==> config.mk <==
export PLATFORM = asap7
export DESIGN_NAME = pwm_multi_ch_flat
export DESIGN_NICKNAME = d
export VERILOG_FILES = /design/src/rtl/pwm_multi_ch_if.sv /design/src/rtl/pwm_multi_ch.sv /design/src/flat_wrapper.sv
export SDC_FILE = /design/constraint.sdc
export NUM_CORES = 1
export LEC_CHECK = 0
export BUFFER_PORTS_ARGS = -buffer_cell BUFx3_ASAP7_75t_R
export CORE_ASPECT_RATIO = 1.75
export CORE_MARGIN = 1.5
export CORE_UTILIZATION = 61
export CORNER = TC
export DETAILED_ROUTE_END_ITERATION = 10
export GPL_TIMING_DRIVEN = 0
export PLACE_DENSITY = 0.87
export SYNTH_ARGS = -nofsm -noshare
export SYNTH_HDL_FRONTEND = slang
export SYNTH_SLANG_ARGS = --single-unit
==> constraint.sdc <==
# times in ps, capacitances in fF
create_clock -name clk -period 340 [get_ports clk]
set_input_delay 68 -clock clk [delete_from_list [all_inputs] [get_ports clk]]
set_output_delay 68 -clock clk [all_outputs]
set_load 0.5 [all_outputs]
==> src/rtl/pwm_multi_ch_if.sv <==
// ---------------------------------------------------------------------------
// pwm_multi_ch_if
//
// Purpose: duty-write bus for pwm_multi_ch. One single-cycle write strobe
// carries a channel index and a duty value.
//
// Signals:
//   duty_wr    single-cycle write strobe
//   duty_sel   channel index (SEL_W bits, at least 1)
//   duty_data  duty value (WIDTH bits)
//
// Modports:
//   master  drives the write (host / testbench side)
//   slave   receives the write (PWM block side)
// ---------------------------------------------------------------------------
interface pwm_multi_ch_if #(
    parameter int CH    = 4,
    parameter int WIDTH = 8,
    parameter int SEL_W = (CH > 1) ? $clog2(CH) : 1
);
    logic             duty_wr;
    logic [SEL_W-1:0] duty_sel;
    logic [WIDTH-1:0] duty_data;

    modport master (output duty_wr, output duty_sel, output duty_data);
    modport slave  (input  duty_wr, input  duty_sel, input  duty_data);
endinterface

==> src/rtl/pwm_multi_ch.sv <==
// ---------------------------------------------------------------------------
// pwm_multi_ch
//
// Purpose: CH independent PWM channels sharing one prescaler and one main
// counter. The counter runs edge-aligned (0..MAX, wrap) or center-aligned
// (0..MAX..1, 2*MAX steps). Each channel output is high while the counter is
// below the channel duty, forced high for duty == MAX.
//
// Optional feature: define PWM_SHADOW_EN to add a per-channel pending duty
// register. Writes then land in pending and are copied to the active duty at
// each period boundary (or go straight to active while disabled or when the
// write coincides with a boundary). Without the macro, writes update the
// active duty immediately and no pending registers exist.
//
// Ports:
//   clk          clock, all state on rising edge
//   rst_n        asynchronous active-low reset
//   en           run enable; low holds counters at 0 and outputs low
//   div          prescaler terminal value, one counter step every div+1 clocks
//   center_mode  0 = edge-aligned, 1 = center-aligned (sampled at boundary)
//   duty_bus     duty write bus (slave modport)
//   pwm_out      registered PWM outputs, bit i = channel i
//   period_tick  one-clock pulse when the counter steps to 0
// ---------------------------------------------------------------------------
module pwm_multi_ch #(
    parameter int CH    = 4,
    parameter int WIDTH = 8,
    parameter int DIV_W = 3
) (
    input  logic               clk,
    input  logic               rst_n,
    input  logic               en,
    input  logic [DIV_W-1:0]   div,
    input  logic               center_mode,
    pwm_multi_ch_if.slave      duty_bus,
    output logic [CH-1:0]      pwm_out,
    output logic               period_tick
);

    localparam int SEL_W = (CH > 1) ? $clog2(CH) : 1;
    localparam logic [WIDTH-1:0] MAX = '1;

    logic [DIV_W-1:0] presc_q, presc_d;
    logic [WIDTH-1:0] cnt_q, cnt_d;
    logic             dir_q, dir_d;      // 0 = counting up, 1 = counting down
    logic             mode_q, mode_d;    // center_mode latched for the current period
    logic             tick_q, tick_d;
    logic [CH-1:0]    pwm_q, pwm_d;
    logic [WIDTH-1:0] duty_q [CH];
    logic [WIDTH-1:0] duty_d [CH];
`ifdef PWM_SHADOW_EN
    logic [WIDTH-1:0] pend_q [CH];
    logic [WIDTH-1:0] pend_d [CH];
`endif

    logic step;
    logic boundary;

    // Prescaler, main counter, direction and mode latch.
    always_comb begin
        presc_d  = presc_q;
        cnt_d    = cnt_q;
        dir_d    = dir_q;
        mode_d   = mode_q;
        step     = 1'b0;
        boundary = 1'b0;
        if (!en) begin
            // Idle: the counter sits at the start of a period, so the mode
            // for the first period after enable is taken from the live input.
            presc_d = '0;
            cnt_d   = '0;
            dir_d   = 1'b0;
            mode_d  = center_mode;
        end else begin
            // >= rather than == so that lowering div below the current
            // count produces a step on the very next clock.
            if (presc_q >= div) begin
                step    = 1'b1;
                presc_d = '0;
            end else begin
                presc_d = presc_q + 1'b1;
            end

            if (step) begin
                if (!mode_q) begin
                    if (cnt_q == MAX) begin
                        cnt_d    = '0;
                        boundary = 1'b1;
                    end else begin
                        cnt_d = cnt_q + 1'b1;
                    end
                end else if (!dir_q) begin
                    if (cnt_q == MAX) begin
                        cnt_d = MAX - 1'b1;
                        dir_d = 1'b1;
                    end else begin
                        cnt_d = cnt_q + 1'b1;
                    end
                end else begin
                    if (cnt_q <= WIDTH'(1)) begin
                        cnt_d    = '0;
                        dir_d    = 1'b0;
                        boundary = 1'b1;
                    end else begin
                        cnt_d = cnt_q - 1'b1;
                    end
                end
                if (boundary) begin
                    mode_d = center_mode;
                end
            end
        end
        tick_d = boundary;
    end

    // Duty registers and per-channel compare.
    always_comb begin
        pwm_d = '0;
        for (int i = 0; i < CH; i++) begin
            duty_d[i] = duty_q[i];
`ifdef PWM_SHADOW_EN
            pend_d[i] = pend_q[i];
            if (boundary) begin
                duty_d[i] = pend_q[i];
            end
            if (duty_bus.duty_wr && (duty_bus.duty_sel == SEL_W'(i))) begin
                pend_d[i] = duty_bus.duty_data;
                if (!en || boundary) begin
                    duty_d[i] = duty_bus.duty_data;
                end
            end
`else
            if (duty_bus.duty_wr && (duty_bus.duty_sel == SEL_W'(i))) begin
                duty_d[i] = duty_bus.duty_data;
            end
`endif
            // Indices >= CH never match, so such writes fall through untouched.
            pwm_d[i] = en && ((duty_q[i] == MAX) || (cnt_q < duty_q[i]));
        end
    end

    always_ff @(posedge clk or negedge rst_n) begin
        if (!rst_n) begin
            presc_q <= '0;
            cnt_q   <= '0;
            dir_q   <= 1'b0;
            mode_q  <= 1'b0;
            tick_q  <= 1'b0;
            pwm_q   <= '0;
            for (int i = 0; i < CH; i++) begin
                duty_q[i] <= '0;
`ifdef PWM_SHADOW_EN
                pend_q[i] <= '0;
`endif
            end
        end else begin
            presc_q <= presc_d;
            cnt_q   <= cnt_d;
            dir_q   <= dir_d;
            mode_q  <= mode_d;
            tick_q  <= tick_d;
            pwm_q   <= pwm_d;
            for (int i = 0; i < CH; i++) begin
                duty_q[i] <= duty_d[i];
`ifdef PWM_SHADOW_EN
                pend_q[i] <= pend_d[i];
`endif
            end
        end
    end

    assign pwm_out     = pwm_q;
    assign period_tick = tick_q;

endmodule

==> src/flat_wrapper.sv <==
// flat-port wrapper written by rule: the top's interface ports become plain ports
module pwm_multi_ch_flat 
#(
    parameter int CH    = 4,
    parameter int WIDTH = 8,
    parameter int DIV_W = 3
)
  (clk, rst_n, en, div, center_mode, pwm_out, period_tick, duty_bus_duty_wr, duty_bus_duty_sel, duty_bus_duty_data);
  pwm_multi_ch_if #(.CH(CH), .WIDTH(WIDTH)) duty_bus_i ();
  input  logic clk;
  input  logic rst_n;
  input  logic en;
  input  logic [DIV_W-1:0] div;
  input  logic center_mode;
  output logic [CH-1:0] pwm_out;
  output logic period_tick;
  input wire logic [$bits(duty_bus_i.duty_wr)-1:0] duty_bus_duty_wr;
  input wire logic [$bits(duty_bus_i.duty_sel)-1:0] duty_bus_duty_sel;
  input wire logic [$bits(duty_bus_i.duty_data)-1:0] duty_bus_duty_data;
  assign duty_bus_i.duty_wr = duty_bus_duty_wr;
  assign duty_bus_i.duty_sel = duty_bus_duty_sel;
  assign duty_bus_i.duty_data = duty_bus_duty_data;
  pwm_multi_ch #(.CH(CH), .WIDTH(WIDTH), .DIV_W(DIV_W)) u_core (.clk(clk), .rst_n(rst_n), .en(en), .div(div), .center_mode(center_mode), .duty_bus(duty_bus_i), .pwm_out(pwm_out), .period_tick(period_tick));
endmodule
==> Flow_metrics.wiki, run 1 <==
{| class="wikitable"
! Metric !! Value
|-
| Count of cells resized by post-cts repair || 0
|-
| Area of the die || 135.7 sq um
|-
| Post-Syn Area per Cell || between 0.1 and 0.15 sq um
|-
| Library cell occupying the most area in the post-synthesis netlist || DFFASRHQNx1_ASAP7_75t_R
|-
| Portion of total power attributed to sequential cells || 47.4%
|-
| Routed WL || about 860 microns
|-
| Worst hold path type || in -> async
|-
| Final count of hold timing violations || 0
|-
| Cell depth of the worst setup path || 5
|-
| Total Nets Final || 410
|-
| Placed cell areas || 51.07 sq um
|-
| Crit path setup slack, layout || 53.19 ps
|-
| Proportion of power drawn by combinational gates || between 30 and 40%
|-
| Count of state elements after synthesis || 50
|-
| Portion of the post-synthesis area used by sequential elements || 42.40%
|-
| Number of different library cells in the post-synthesis netlist || 43
|-
| Setup fix buffers added after clock tree synthesis || 0
|-
| Clock period minus worst slack || 286.8 ps
|-
| Vias per cell || 6.792
|-
| Number of buffers created by CTS || 5
|-
| Adder-cell share of the synthesized area || 0.5871%
|-
| Total half-perimeter wirelength after legalization and detailed placement || 670.7 microns
|-
| Floorplan die height || between 10 and 15 microns
|-
| Synthesis-to-layout area growth || 15.92%
|-
| Final cell area excluding filler cells || 51.82 sq um
|-
| Later-pin clock latency in the skew report || ~59 ps
|-
| Unrepaired setup endpoints after global routing || false
|-
| Main area contributors after synthesis || DFFASRHQNx1_ASAP7_75t_R (42%), AO21x1_ASAP7_75t_R (7.6%), NOR2x1_ASAP7_75t_R (6.8%), INVx1_ASAP7_75t_R (3.3%), OR4x1_ASAP7_75t_R (3.0%)
|-
| Sort of element at the start of the critical path || flop
|-
| Cell-internal power || 258.6 uW
|-
| Switching power || ~140 uW
|-
| Wire length of the first global-routing pass || 1398 microns
|-
| CP top delay family || compound AO/OA/AOI/OAI gates
|-
| Maximum number of pins on one net before global-route repair || 51
|-
| Number of cell rows || 41
|-
| Final worst-path cycle share || around 84%
|-
| Final estimated routing congestion in global placement || 0.5882
|-
| Synthesis warning total || 1
|-
| Synthesized-area fraction occupied by ao, oa, aoi and oai cells || 28.38%
|-
| Mapped Area || 44.70 sq um
|-
| Total via count after detailed routing || 3226
|-
| Relative slew slack || 49.52%
|-
| Fraction of power spent switching nets || 35.39%
|-
| Overall overflow remaining after global route || 0
|-
| Number of diodes || 0
|-
| Top-level port count || 23
|-
| Post-synthesis simple-gate area fraction || 19.24%
|-
| Post-synthesis share of cell area spent on xor and xnor gates || 1.794%
|-
| Cell count after synthesis || 315
|-
| Part of the power in the clock network || between 20 and 25%
|-
| Worst Path Buf+Inv || 1
|-
| Actual transition at the worst max-transition pin || roughly 160 ps
|-
| Power per standard cell area || ~7700 nW/um^2
|-
| Sum Neg Setup Slack || 0 ps
|-
| Top Layer Used || M5
|-
| Max incr delay on CP || 80 ps
|-
| Root Buffer Master || BUFx4_ASAP7_75t_R
|-
| Max clock buf depth || 2
|-
| Leakage power summed over all cells || 0.03464 uW
|-
| Cell depth of the worst flop-to-flop path || 5
|-
| H-tree depth || 2
|-
| Post-detailed-route count of antenna-violating nets || 0
|-
| Hold bufs inserted after CTS || 0
|-
| Max_cap viols || 0
|-
| X dimension of the die || between 9 and 10 microns
|-
| Slowest-stage cell, CP || DFFASRHQNx1_ASAP7_75t_R
|-
| Crit Path Class || reg -> reg
|-
| Max Fanout on Critical Path || 8
|-
| Cell-by-cell trace of the critical path || OA211x2, AO211x2, INVx1, AND5x1, AO221x1
|-
| Input/output buffers || 21
|-
| Via count of the first global-routing pass || 2996
|-
| Share of cells above drive strength 1 || 26.72%
|-
| Worst setup skew after layout || 3.801 ps
|-
| Clock Sink Count || 50
|-
| Fraction of synthesized cell area taken by the top area cell type || ~42%
|-
| Total M4 wirelength after detailed routing || 63 microns
|-
| Wirelength per Cell || 1.817 microns
|-
| Arrival @ worst endpoint || 328 ps
|-
| Critical Path End Type || flop
|-
| Number of failing setup endpoints in the final timing report || 0
|-
| Final Power || around 400 uW
|-
| Maximum vdd drop || 3.141 mV
|-
| End-of-flow core utilization || 72.84%
|-
| Outcome || finished clean
|-
| Global-route usage over all layers || 7.963%
|-
| DR WL M3 || 517 microns
|-
| Critical path required time || 381 ps
|-
| Placeable Area || around 71 sq um
|-
| CTS tree || built
|-
| Count of pins over their slew limit || 0
|-
| Largest family of logic cells by synthesized area || compound AO/OA/AOI/OAI gates
|-
| Pre-CTS setup slack || 53.77 ps
|-
| Fmax || 3487 MHz
|-
| Number of DRC markers in iteration 0 || 72
|-
| Clock-pin slew reported for the worst setup and hold paths after clock tree synthesis || between 20 and 30 ps
|-
| Wire length on M2 || 255 microns
|-
| Detailed-routing iteration count for the pre-antenna-repair pass || 4
|-
| DRC violations left || 0
|-
| Initial core utilization || approximately 63%
|}
## cells in the final DEF (no fill, tap or decap), types with 2 or more instances in the layout
cell type                synthesis  routed
AND4x1_ASAP7_75t_R               4       4
OR2x2_ASAP7_75t_R                5       5
BUFx2_ASAP7_75t_R               14      15
XOR2x2_ASAP7_75t_R               2       2
AOI211x1_ASAP7_75t_R             2       2
OA211x2_ASAP7_75t_R             11      11
OAI21x1_ASAP7_75t_R              5       5
BUFx3_ASAP7_75t_R                2      23
BUFx4_ASAP7_75t_R                0       5
OR4x1_ASAP7_75t_R               13      13
OR3x1_ASAP7_75t_R                5       5
NOR2x1_ASAP7_75t_R              35      35
OAI22x1_ASAP7_75t_R              2       2
AOI22x1_ASAP7_75t_R              4       4
OA21x2_ASAP7_75t_R              12      12
AND5x1_ASAP7_75t_R               2       2
OA22x2_ASAP7_75t_R               3       3
BUFx6f_ASAP7_75t_R               3       3
AO221x1_ASAP7_75t_R              4       4
AO21x1_ASAP7_75t_R              39      39
NAND2x1_ASAP7_75t_R              7       7
AND2x2_ASAP7_75t_R               4       4
MAJx2_ASAP7_75t_R                2       2
INVx1_ASAP7_75t_R               34      34
XNOR2x2_ASAP7_75t_R              3       3
AO22x1_ASAP7_75t_R               7       7
DFFASRHQNx1_ASAP7_75t_R         50      50
AOI21x1_ASAP7_75t_R              9       9
OA31x2_ASAP7_75t_R               2       2
INVx2_ASAP7_75t_R                2       2
TIEHIx1_ASAP7_75t_R              1      50
AO222x2_ASAP7_75t_R              4       4
AND3x1_ASAP7_75t_R              12      12
## cell type report
| class | instances | area (sq um) |
|---|---|---|
| multi-input combinational | 208 | 22.35 |
| tie | 50 | 2.187 |
| clock inverter | 2 | 0.1604 |
| buffer | 20 | 1.750 |
| clock buffer | 6 | 0.5832 |
| inverter | 36 | 1.604 |
| tap | 82 | 2.391 |
| sequential | 50 | 18.95 |
| fill | 372 | 19.32 |
| timing repair buffer | 21 | 1.837 |
## cell families (layout without fill, tap and decap cells)
family                   count (synthesis)  after routing
buffers and inverters                   56             85
adder cells (fa/ha/maj)                  2              2
AO/OA/AOI/OAI                          109            109
flip-flops                              50             50
AND/OR/NAND/NOR                         92             92
XOR/XNOR                                 5              5
other                                    1             50
## synthesized netlist by cell type (all sizes together)
cell type and count:
XOR2 2, NOR3 1, OR3 5, AND2 5
OR5 1, OAI21 5, INV 36, AO222 4
AOI22 4, AO21 40, OA21 12, OR4 13
TIEHI 1, OA31 2, DFFASRHQN 50, NAND2 7
OA222 1, OA22 3, MAJ 2, OA211 11
AO32 1, AND4 5, AO221 4, OR2 5
XNOR2 3, OAI22 2, NOR2 36, AND3 12
AO211 1, BUF 20, AND5 2, AO22 7
AOI21 9, AOI211 2, AOI221 1
## worst reg2reg max path, stage by stage (launching register included)
cell	delay (ps)
DFFASRHQNx1_ASAP7_75t_R	80
OA211x2_ASAP7_75t_R	49
AO211x2_ASAP7_75t_R	37
INVx1_ASAP7_75t_R	33
AND5x1_ASAP7_75t_R	48
AO221x1_ASAP7_75t_R	24
## flip-flops by register name, indices dropped and copies added, names as in the netlist
name	cells
u_core.duty_q	32
u_core.pwm_out	4
u_core.dir_q	1
u_core.cnt_q	8
u_core.period_tick	1
u_core.mode_q	1
u_core.presc_q	3
## power by group through the flow
stage          combinational [uW]  clock, uW  sequential (uW)
2_1_floorplan                 102          0              189
3_3_place_gp                  120          0              193
3_5_place_dp                  122          0              193
4_1_cts                       123       88.1              190
5_1_grt                       129       93.5              192
6_report                      123       87.2              190
## routing by layer
metal	GRT usage [%]	up-vias
M1	-	1224
M2	14.20	1782
M3	19.34	192
M4	2.073	28
M5	2.452	0
M6	0	0
M7	0	-
## per-stage QoR
step / hold slack, ps / instances
4_1_cts: 28.17 / 475
5_1_grt: 25.42 / 475
2_1_floorplan: 46.84 / 364
6_report: 25.98 / 475
3_3_place_gp: 78.11 / 467
3_5_place_dp: 79.61 / 467
## worst paths after layout
| path | slack [ps] | from | endpoint |
|---|---|---|---|
| setup / recovery | 53 | u_core.presc_q[0] | u_core.cnt_q[4] |
| hold / removal | 26 | rst_n | u_core.period_tick |
| setup reg to reg | 53 | u_core.presc_q[0] | u_core.cnt_q[4] |
| hold reg to reg | 80 | u_core.presc_q[0] | u_core.presc_q[0] |
| max in group asynchronous | 273 | rst_n | u_core.cnt_q[2] |
| min in group clk | 28 | center_mode | u_core.mode_q |
No activity file was read; power rests on OpenSTA's default activity.
==> run 2, diff against run 1 <==
==> constraint.sdc (replaced) <==
# times in ps, capacitances in fF
create_clock -name clk -period 280 [get_ports clk]
set_input_delay 56 -clock clk [delete_from_list [all_inputs] [get_ports clk]]
set_output_delay 56 -clock clk [all_outputs]
set_load 0.5 [all_outputs]
==> run 2 against run 1 <==
Via count increased by 1.6%. Utilization increased by 0.39 points. Clock power increased by 22%. Critical path depth increased by 1. Critical endpoint is now u_core.pwm_out[3]. Global-route usage about the same. Total power increased by 22%. Cell area increased by 0.53%. Maximum frequency increased by 5.3%. Die area unchanged. Worst hold slack got worse by 13 ps. Critical path type unchanged. Non-clock buffer count increased by 3. Largest cell class unchanged.
==> Flow_metrics.wiki, run 2 (synthesis results as in run 1) <==
{| class="wikitable"
! Metric !! Value
|-
| Arrival @ worst endpoint || 313 ps
|-
| Number of failing setup endpoints in the final timing report || 0
|-
| Maximum vdd drop || about 3.8 mV
|-
| Leakage power summed over all cells || 0.03516 uW
|-
| Slowest-stage cell, CP || DFFASRHQNx1_ASAP7_75t_R
|-
| Top Layer Used || M5
|-
| Launching point of the worst reg2reg path || u_core.cnt_q[2]
|-
| Wire length of the first global-routing pass || approximately 1400 microns
|-
| H-tree depth || 2
|-
| Via count of the first global-routing pass || roughly 3000
|-
| Total Nets Final || 413
|-
| Initial core utilization || a little over three fifths
|-
| Max FFs per register || 32
|-
| Outcome || finished clean
|-
| DR WL M3 || 517 microns
|-
| Max clock buf depth || 2
|-
| Sort of element at the start of the critical path || flop
|-
| Top-level port count || 23
|-
| Count of pins over their slew limit || 0
|-
| Total half-perimeter wirelength after legalization and detailed placement || 670.7 microns
|-
| Wirelength per Cell || 1.820 microns
|-
| Worst Path Buf+Inv || 2
|-
| Clock period minus worst slack || 272.3 ps
|-
| Critical Path End Type || flop
|-
| Pre-CTS setup slack || -6.228 ps
|-
| X dimension of the die || 9.471 microns
|-
| Later-pin clock latency in the skew report || 58 ps
|-
| Total via count after detailed routing || 3278
|-
| Fmax || 3673 MHz
|-
| Cell-by-cell trace of the critical path || BUFx4f, INVx1, AO22x1, AO222x2, AOI21x1, OA31x2
|-
| Vias per cell || 6.858
|-
| Area of the die || 135.7 sq um
|-
| Critical path required time || 321 ps
|-
| Detailed-routing iteration count for the pre-antenna-repair pass || 4
|-
| Placeable Area || 71.14 sq um
|-
| Routed WL || 870 microns
|-
| Final worst-path cycle share || 97.24%
|-
| Overall overflow remaining after global route || 0
|-
| Register with the most flip-flops || u_core.duty_q
|-
| CP top delay family || compound AO/OA/AOI/OAI gates
|-
| Max incr delay on CP || 74 ps
|-
| Maximum number of pins on one net before global-route repair || 51
|-
| Worst setup skew after layout || between 3 and 4 ps
|-
| Reg-to-Reg End || u_core.pwm_out[3]
|-
| Synthesis-to-layout area growth || 16.54%
|-
| Input/output buffers || 21
|-
| Max Fanout on Critical Path || 10
|-
| Number of DRC markers in iteration 0 || 60
|-
| Final count of hold timing violations || 0
|-
| Power per standard cell area || 9367 nW/um^2
|-
| Crit path setup slack, layout || 7.721 ps
|-
| Worst hold path type || in -> async
|-
| Final estimated routing congestion in global placement || roughly 0.59
|-
| DRC violations left || 0
|-
| Fin Hold WS || 13.47 ps
|-
| Root Buffer Master || BUFx4_ASAP7_75t_R
|-
| Global-route usage over all layers || about 8.0%
|-
| Relative slew slack || 50.24%
|-
| Actual transition at the worst max-transition pin || 159.2 ps
|-
| Share of cells above drive strength 1 || 27.53%
|-
| Hold bufs inserted after CTS || 0
|-
| Max_cap viols || 0
|-
| Clock Sink Count || 50
|-
| Fill count || 373
|-
| CTS tree || built
|-
| Crit Path Class || reg -> reg
|-
| Floorplan die height || 14.32 microns
|-
| Clock-pin slew reported for the worst setup and hold paths after clock tree synthesis || between 20 and 30 ps
|-
| Number of cell rows || 41
|-
| Most used cells in the layout excluding fill and tap cells || DFFASRHQNx1_ASAP7_75t_R (50), TIEHIx1_ASAP7_75t_R (50), AO21x1_ASAP7_75t_R (39), NOR2x1_ASAP7_75t_R (35), INVx1_ASAP7_75t_R (33)
|-
| Number of buffers created by CTS || 5
|-
| Cell depth of the worst flop-to-flop path || 6
|-
| Total M4 wirelength after detailed routing || 66 microns
|-
| Post-detailed-route count of antenna-violating nets || 0
|-
| Reg2reg setup slack || a little under 8 ps
|-
| Unrepaired setup endpoints after global routing || false
|-
| Number of diodes || 0
|-
| Wire length on M2 || 257 microns
|}
-- run 2: cell count changes in the layout (fill, tap and decap cells not counted) --
cell	before	now
BUFx3_ASAP7_75t_R	23	26
INVx1_ASAP7_75t_R	34	33
INVx2_ASAP7_75t_R	2	3
-- run 2: worst max path at each step --
stage                                 start           endpoint  slack, ps  cells past startpoint
after floorplan           u_core.presc_q[0]    u_core.cnt_q[4]         19                      5
after global placement    u_core.presc_q[0]    u_core.cnt_q[4]         -4                      5
after detailed placement  u_core.presc_q[0]    u_core.cnt_q[4]         -6                      5
after CTS                 u_core.presc_q[2]    u_core.cnt_q[4]          2                      5
after global routing        u_core.cnt_q[0]    u_core.cnt_q[4]          1                      6
final                       u_core.cnt_q[2]  u_core.pwm_out[3]          8                      6
-- run 2: cell type report --
class | instances | area, sq um | area share (%)
buffer | 20 | 1.750 | 3.359
tie | 50 | 2.187 | 4.198
clock buffer | 6 | 0.5832 | 1.120
tap | 82 | 2.391 | 4.590
clock inverter | 2 | 0.1604 | 0.3079
sequential | 50 | 18.95 | 36.38
timing repair buffer | 24 | 2.100 | 4.030
inverter | 36 | 1.618 | 3.107
multi-input combinational | 208 | 22.35 | 42.91
-- run 2: timing repair --
| action | CTS | global route |
|---|---|---|
| gates cloned | 0 | 0 |
| pin swaps | 0 | 0 |
| endpoints found under the setup margin | 1 | 1 |
| setup buffers | 2 | 1 |
| gates resized for setup | 0 | 1 |
-- run 2: power by group --
| group | switching [uW] | total [uW] | internal (uW) |
|---|---|---|---|
| logic | 73.1 | 153 | 79.5 |
| registers | 32.8 | 230 | 197 |
| clock network | 66.5 | 106 | 39.2 |
| total | 173 | 488 | 315 |
-- run 2: layer usage --
metal	track usage, %	up-vias
M1	-	1230
M2	14.25	1821
M3	19.45	195
M4	2.073	32
M5	2.452	0
M6	0	0
M7	0	-
-- run 2: through the flow --
step                area (sq um)  total power [uW]  util (%)  instances  setup TNS, ps
CTS                        51.99             487.4     73.09        477              0
floorplan                  46.85             354.2         -        364              0
global route               52.09             504.7     73.23        478              0
detailed placement         51.07             383.2     71.80        467         -6.228
global placement           51.07             380.1     71.80        467         -4.447
finish                     52.09             488.0     73.23        478              0
==> run 3, diff against run 2 <==
--- a/config.mk
+++ b/config.mk
@@ -5,6 +5,7 @@
 export SDC_FILE = /design/constraint.sdc
 export NUM_CORES = 1
 export LEC_CHECK = 0
+export ABC_AREA = 1
 export BUFFER_PORTS_ARGS = -buffer_cell BUFx3_ASAP7_75t_R
 export CORE_ASPECT_RATIO = 1.75
 export CORE_MARGIN = 1.5
==> constraint.sdc (replaced) <==
# times in ps, capacitances in fF
create_clock -name clk -period 280 [get_ports clk]
set_input_delay 70 -clock clk [delete_from_list [all_inputs] [get_ports clk]]
set_output_delay 70 -clock clk [all_outputs]
set_load 0.5 [all_outputs]
==> run 3 against run 2 <==
Clock power is essentially flat. Routed wire length grew 13%. Flip-flop and latch count is the same. Critical endpoint is now u_core.cnt_q[6]. Clock skew shrank 0.34 ps. Combinational power shrank 5%. Cell count grew 13%. Critical path depth grew 2. Die area grew 9.2%. Largest cell class unchanged. Worst hold slack gained 12 ps. Synthesized cell count grew 18%. Sequential power is essentially flat. Synthesized area grew 13%.
==> Flow_metrics.wiki, run 3 <==
{| class="wikitable"
! Metric !! Value
|-
| Outcome || finished clean
|-
| Final count of hold timing violations || 0
|-
| Number of cell rows || 44
|-
| Cell depth of the worst flop-to-flop path || 8
|-
| Sort of element at the start of the critical path || flop
|-
| Number of DRC markers in iteration 0 || 39
|-
| Max Fanout on Critical Path || 10
|-
| Clock Sink Count || 50
|-
| Share of cells above drive strength 1 || about a quarter
|-
| Worst Hold Path EP || u_core.mode_q
|-
| Crit Path Class || reg -> reg
|-
| Final estimated routing congestion in global placement || 0.5618
|-
| Count of state elements after synthesis || 50
|-
| Input/output buffers || 21
|-
| Main area contributors after synthesis || DFFASRHQNx1_ASAP7_75t_R (38%), NOR2x1_ASAP7_75t_R (10%), AO21x1_ASAP7_75t_R (7.3%), NAND2x1_ASAP7_75t_R (6.8%), AOI21x1_ASAP7_75t_R (4.2%)
|-
| Overall overflow remaining after global route || 0
|-
| Crit path setup slack, layout || ~9.5 ps
|-
| Maximum number of pins on one net before global-route repair || 51
|-
| Synthesis-to-layout area growth || 15.32%
|-
| Most instantiated cells after synthesis || NOR2x1_ASAP7_75t_R (59), DFFASRHQNx1_ASAP7_75t_R (50), AO21x1_ASAP7_75t_R (42), INVx1_ASAP7_75t_R (40), NAND2x1_ASAP7_75t_R (39)
|-
| Floorplan die height || 15.02 microns
|-
| Cell count after synthesis || 373
|-
| Pre-CTS setup slack || -14.72 ps
|-
| Reg-to-Reg End || u_core.cnt_q[6]
|-
| Launching point of the worst reg2reg path || u_core.cnt_q[4]
|-
| Synthesis warning total || 1
|-
| Fin Hold WS || 25.49 ps
|-
| Maximum vdd drop || 2.543 mV
|-
| Mapped Area || 50.36 sq um
|-
| Number of different library cells in the post-synthesis netlist || 34
|-
| Unrepaired setup endpoints after global routing || false
|-
| Total half-perimeter wirelength after legalization and detailed placement || between 700 and 800 microns
|-
| Critical path required time || 322 ps
|-
| Max clock buf depth || 2
|-
| Max FFs per register || 32
|-
| X dimension of the die || 9.868 microns
|-
| Via count of the first global-routing pass || approximately 3300
|-
| Routed WL || 980 microns
|-
| Actual transition at the worst max-transition pin || 160.0 ps
|-
| Fraction of synthesized cell area taken by the top area cell type || 37.64%
|-
| Top-level port count || 23
|-
| Global-route usage over all layers || 8.290%
|-
| Area of the die || 148.2 sq um
|-
| Portion of the post-synthesis area used by sequential elements || 37.64%
|-
| Max_cap viols || 0
|-
| Placeable Area || 80.83 sq um
|-
| Reg2reg setup slack || between 9 and 10 ps
|-
| Later-pin clock latency in the skew report || around 59 ps
|-
| Critical Path End Type || flop
|-
| Arrival @ worst endpoint || 313 ps
|-
| CTS tree || built
|-
| Clock-pin slew reported for the worst setup and hold paths after clock tree synthesis || 27 ps
|-
| Leakage power summed over all cells || 0.04315 uW
|-
| Initial core utilization || between 60% and 70%
|-
| Fmax || roughly 3700 MHz
|-
| Total via count after detailed routing || 3424
|-
| Count of pins over their slew limit || 0
|-
| Total Nets Final || 471
|-
| Detailed-routing iteration count for the pre-antenna-repair pass || 3
|-
| Clock period minus worst slack || 270.5 ps
|-
| Post-Syn Area per Cell || ~0.14 sq um
|-
| Post-synthesis async set-or-reset flop share || 100.0%
|-
| H-tree depth || 2
|-
| Wire length of the first global-routing pass || 1564 microns
|-
| Vias per cell || 6.317
|-
| Hold_sp || center_mode
|-
| Number of buffers created by CTS || 5
|-
| Count of cells along the worst hold path || 3
|-
| Count leader, synth || NOR2x1_ASAP7_75t_R
|-
| Most used cells in the layout excluding fill and tap cells || NOR2x1_ASAP7_75t_R (58), DFFASRHQNx1_ASAP7_75t_R (50), TIEHIx1_ASAP7_75t_R (50), AO21x1_ASAP7_75t_R (42), INVx1_ASAP7_75t_R (40)
|-
| Library cell occupying the most area in the post-synthesis netlist || DFFASRHQNx1_ASAP7_75t_R
|-
| Hold bufs inserted after CTS || 0
|-
| DRC violations left || 0
|-
| Number of failing setup endpoints in the final timing report || 0
|-
| Post-detailed-route count of antenna-violating nets || 0
|-
| Relative slew slack || 50.00%
|-
| Number of diodes || 0
|-
| Power per standard cell area || 8272 nW/um^2
|-
| Wirelength per Cell || between 1.5 and 2 microns
|-
| Most common cell after layout, fill and taps aside || NOR2x1_ASAP7_75t_R
|-
| Register with the most flip-flops || u_core.duty_q
|-
| Root Buffer Master || BUFx4_ASAP7_75t_R
|-
| Predominant post-synthesis flop cell || DFFASRHQNx1_ASAP7_75t_R
|-
| Final worst-path cycle share || 96.60%
|-
| Worst setup skew after layout || 3.568 ps
|-
| Worst hold path type || in -> reg
|}
run 3: cell type report:
class / count / area, sq um
fillers: 438 / 22.76
tie cells: 50 / 2.187
plain buffers: 16 / 1.793
well taps: 88 / 2.566
repair buffers: 24 / 2.216
clock inverters: 1 / 0.07290
clock buffers: 7 / 0.6561
inverters: 45 / 2.143
multi-input cells: 261 / 27.48
flip-flops and latches: 50 / 18.95
run 3: cells by family (layout without fill, tap and decap cells):
logic type	Yosys count	count (layout)	share of synthesized area (%)
compound gates	89	89	18.24
buf+inv	61	93	7.817
flops	50	50	37.64
xor+xnor	17	17	5.414
simple gates	140	140	26.90
other cells	1	50	0.08686
fa+ha+maj	15	15	3.909
run 3: critical path, cell delays in order, from the launching register on:
cell	delay [ps]
DFFASRHQNx1_ASAP7_75t_R	72
BUFx12f_ASAP7_75t_R	27
NOR2x1_ASAP7_75t_R	27
NAND3x2_ASAP7_75t_R	21
NOR2x1_ASAP7_75t_R	25
NAND2x2_ASAP7_75t_R	24
NAND2x1_ASAP7_75t_R	24
AOI21x1_ASAP7_75t_R	13
OAI21x1_ASAP7_75t_R	15
run 3: worst max-delay path by stage:
stage / from / to / cells after the start
finish: u_core.cnt_q[4] / u_core.cnt_q[6] / 8
global route: u_core.cnt_q[4] / u_core.cnt_q[6] / 8
CTS: u_core.cnt_q[6] / u_core.pwm_out[2] / 8
detailed placement: u_core.cnt_q[1] / u_core.cnt_q[5] / 7
global placement: u_core.cnt_q[1] / u_core.cnt_q[5] / 7
floorplan: u_core.cnt_q[1] / u_core.cnt_q[7] / 7
run 3: per-stage QoR:
| step | total power [uW] | instances | area, sq um | setup TNS (ps) | utilization (%) |
|---|---|---|---|---|---|
| final | 480.3 | 542 | 58.07 | 0 | 71.84 |
| after CTS | 480.6 | 541 | 57.98 | 0 | 71.74 |
| after floorplan | 348.6 | 422 | 52.56 | 0 | - |
| after global placement | 373.2 | 531 | 56.96 | -88.76 | 70.47 |
| after global routing | 496.4 | 542 | 58.07 | 0 | 71.84 |
| after detailed placement | 376.2 | 531 | 56.96 | -88.45 | 70.47 |
run 3: report_power, final:
group	switching, uW	total [uW]	leakage (uW)	internal [uW]
registers	33.6	228	0.00840	195
logic	74.6	145	0.0339	70.6
clock network	65.6	107	0.000810	41.0
run 3: per-layer routing:
| layer | up-vias | routed length (microns) | global-route usage [%] |
|---|---|---|---|
| M1 | 1315 | - | - |
| M2 | 1929 | 307 | 14.78 |
| M3 | 161 | 593 | 20.69 |
| M4 | 19 | 57 | 1.571 |
| M5 | 0 | 22 | 2.380 |
| M6 | 0 | 0 | 0 |
| M7 | - | 0 | 0 |
run 3: what timing repair did:
item                                    CTS  global route
gates resized for setup                   0             0
setup buffers                             2             1
endpoints found under the setup margin    9             2
cloned                                    0             0
pin swaps                                 1             1
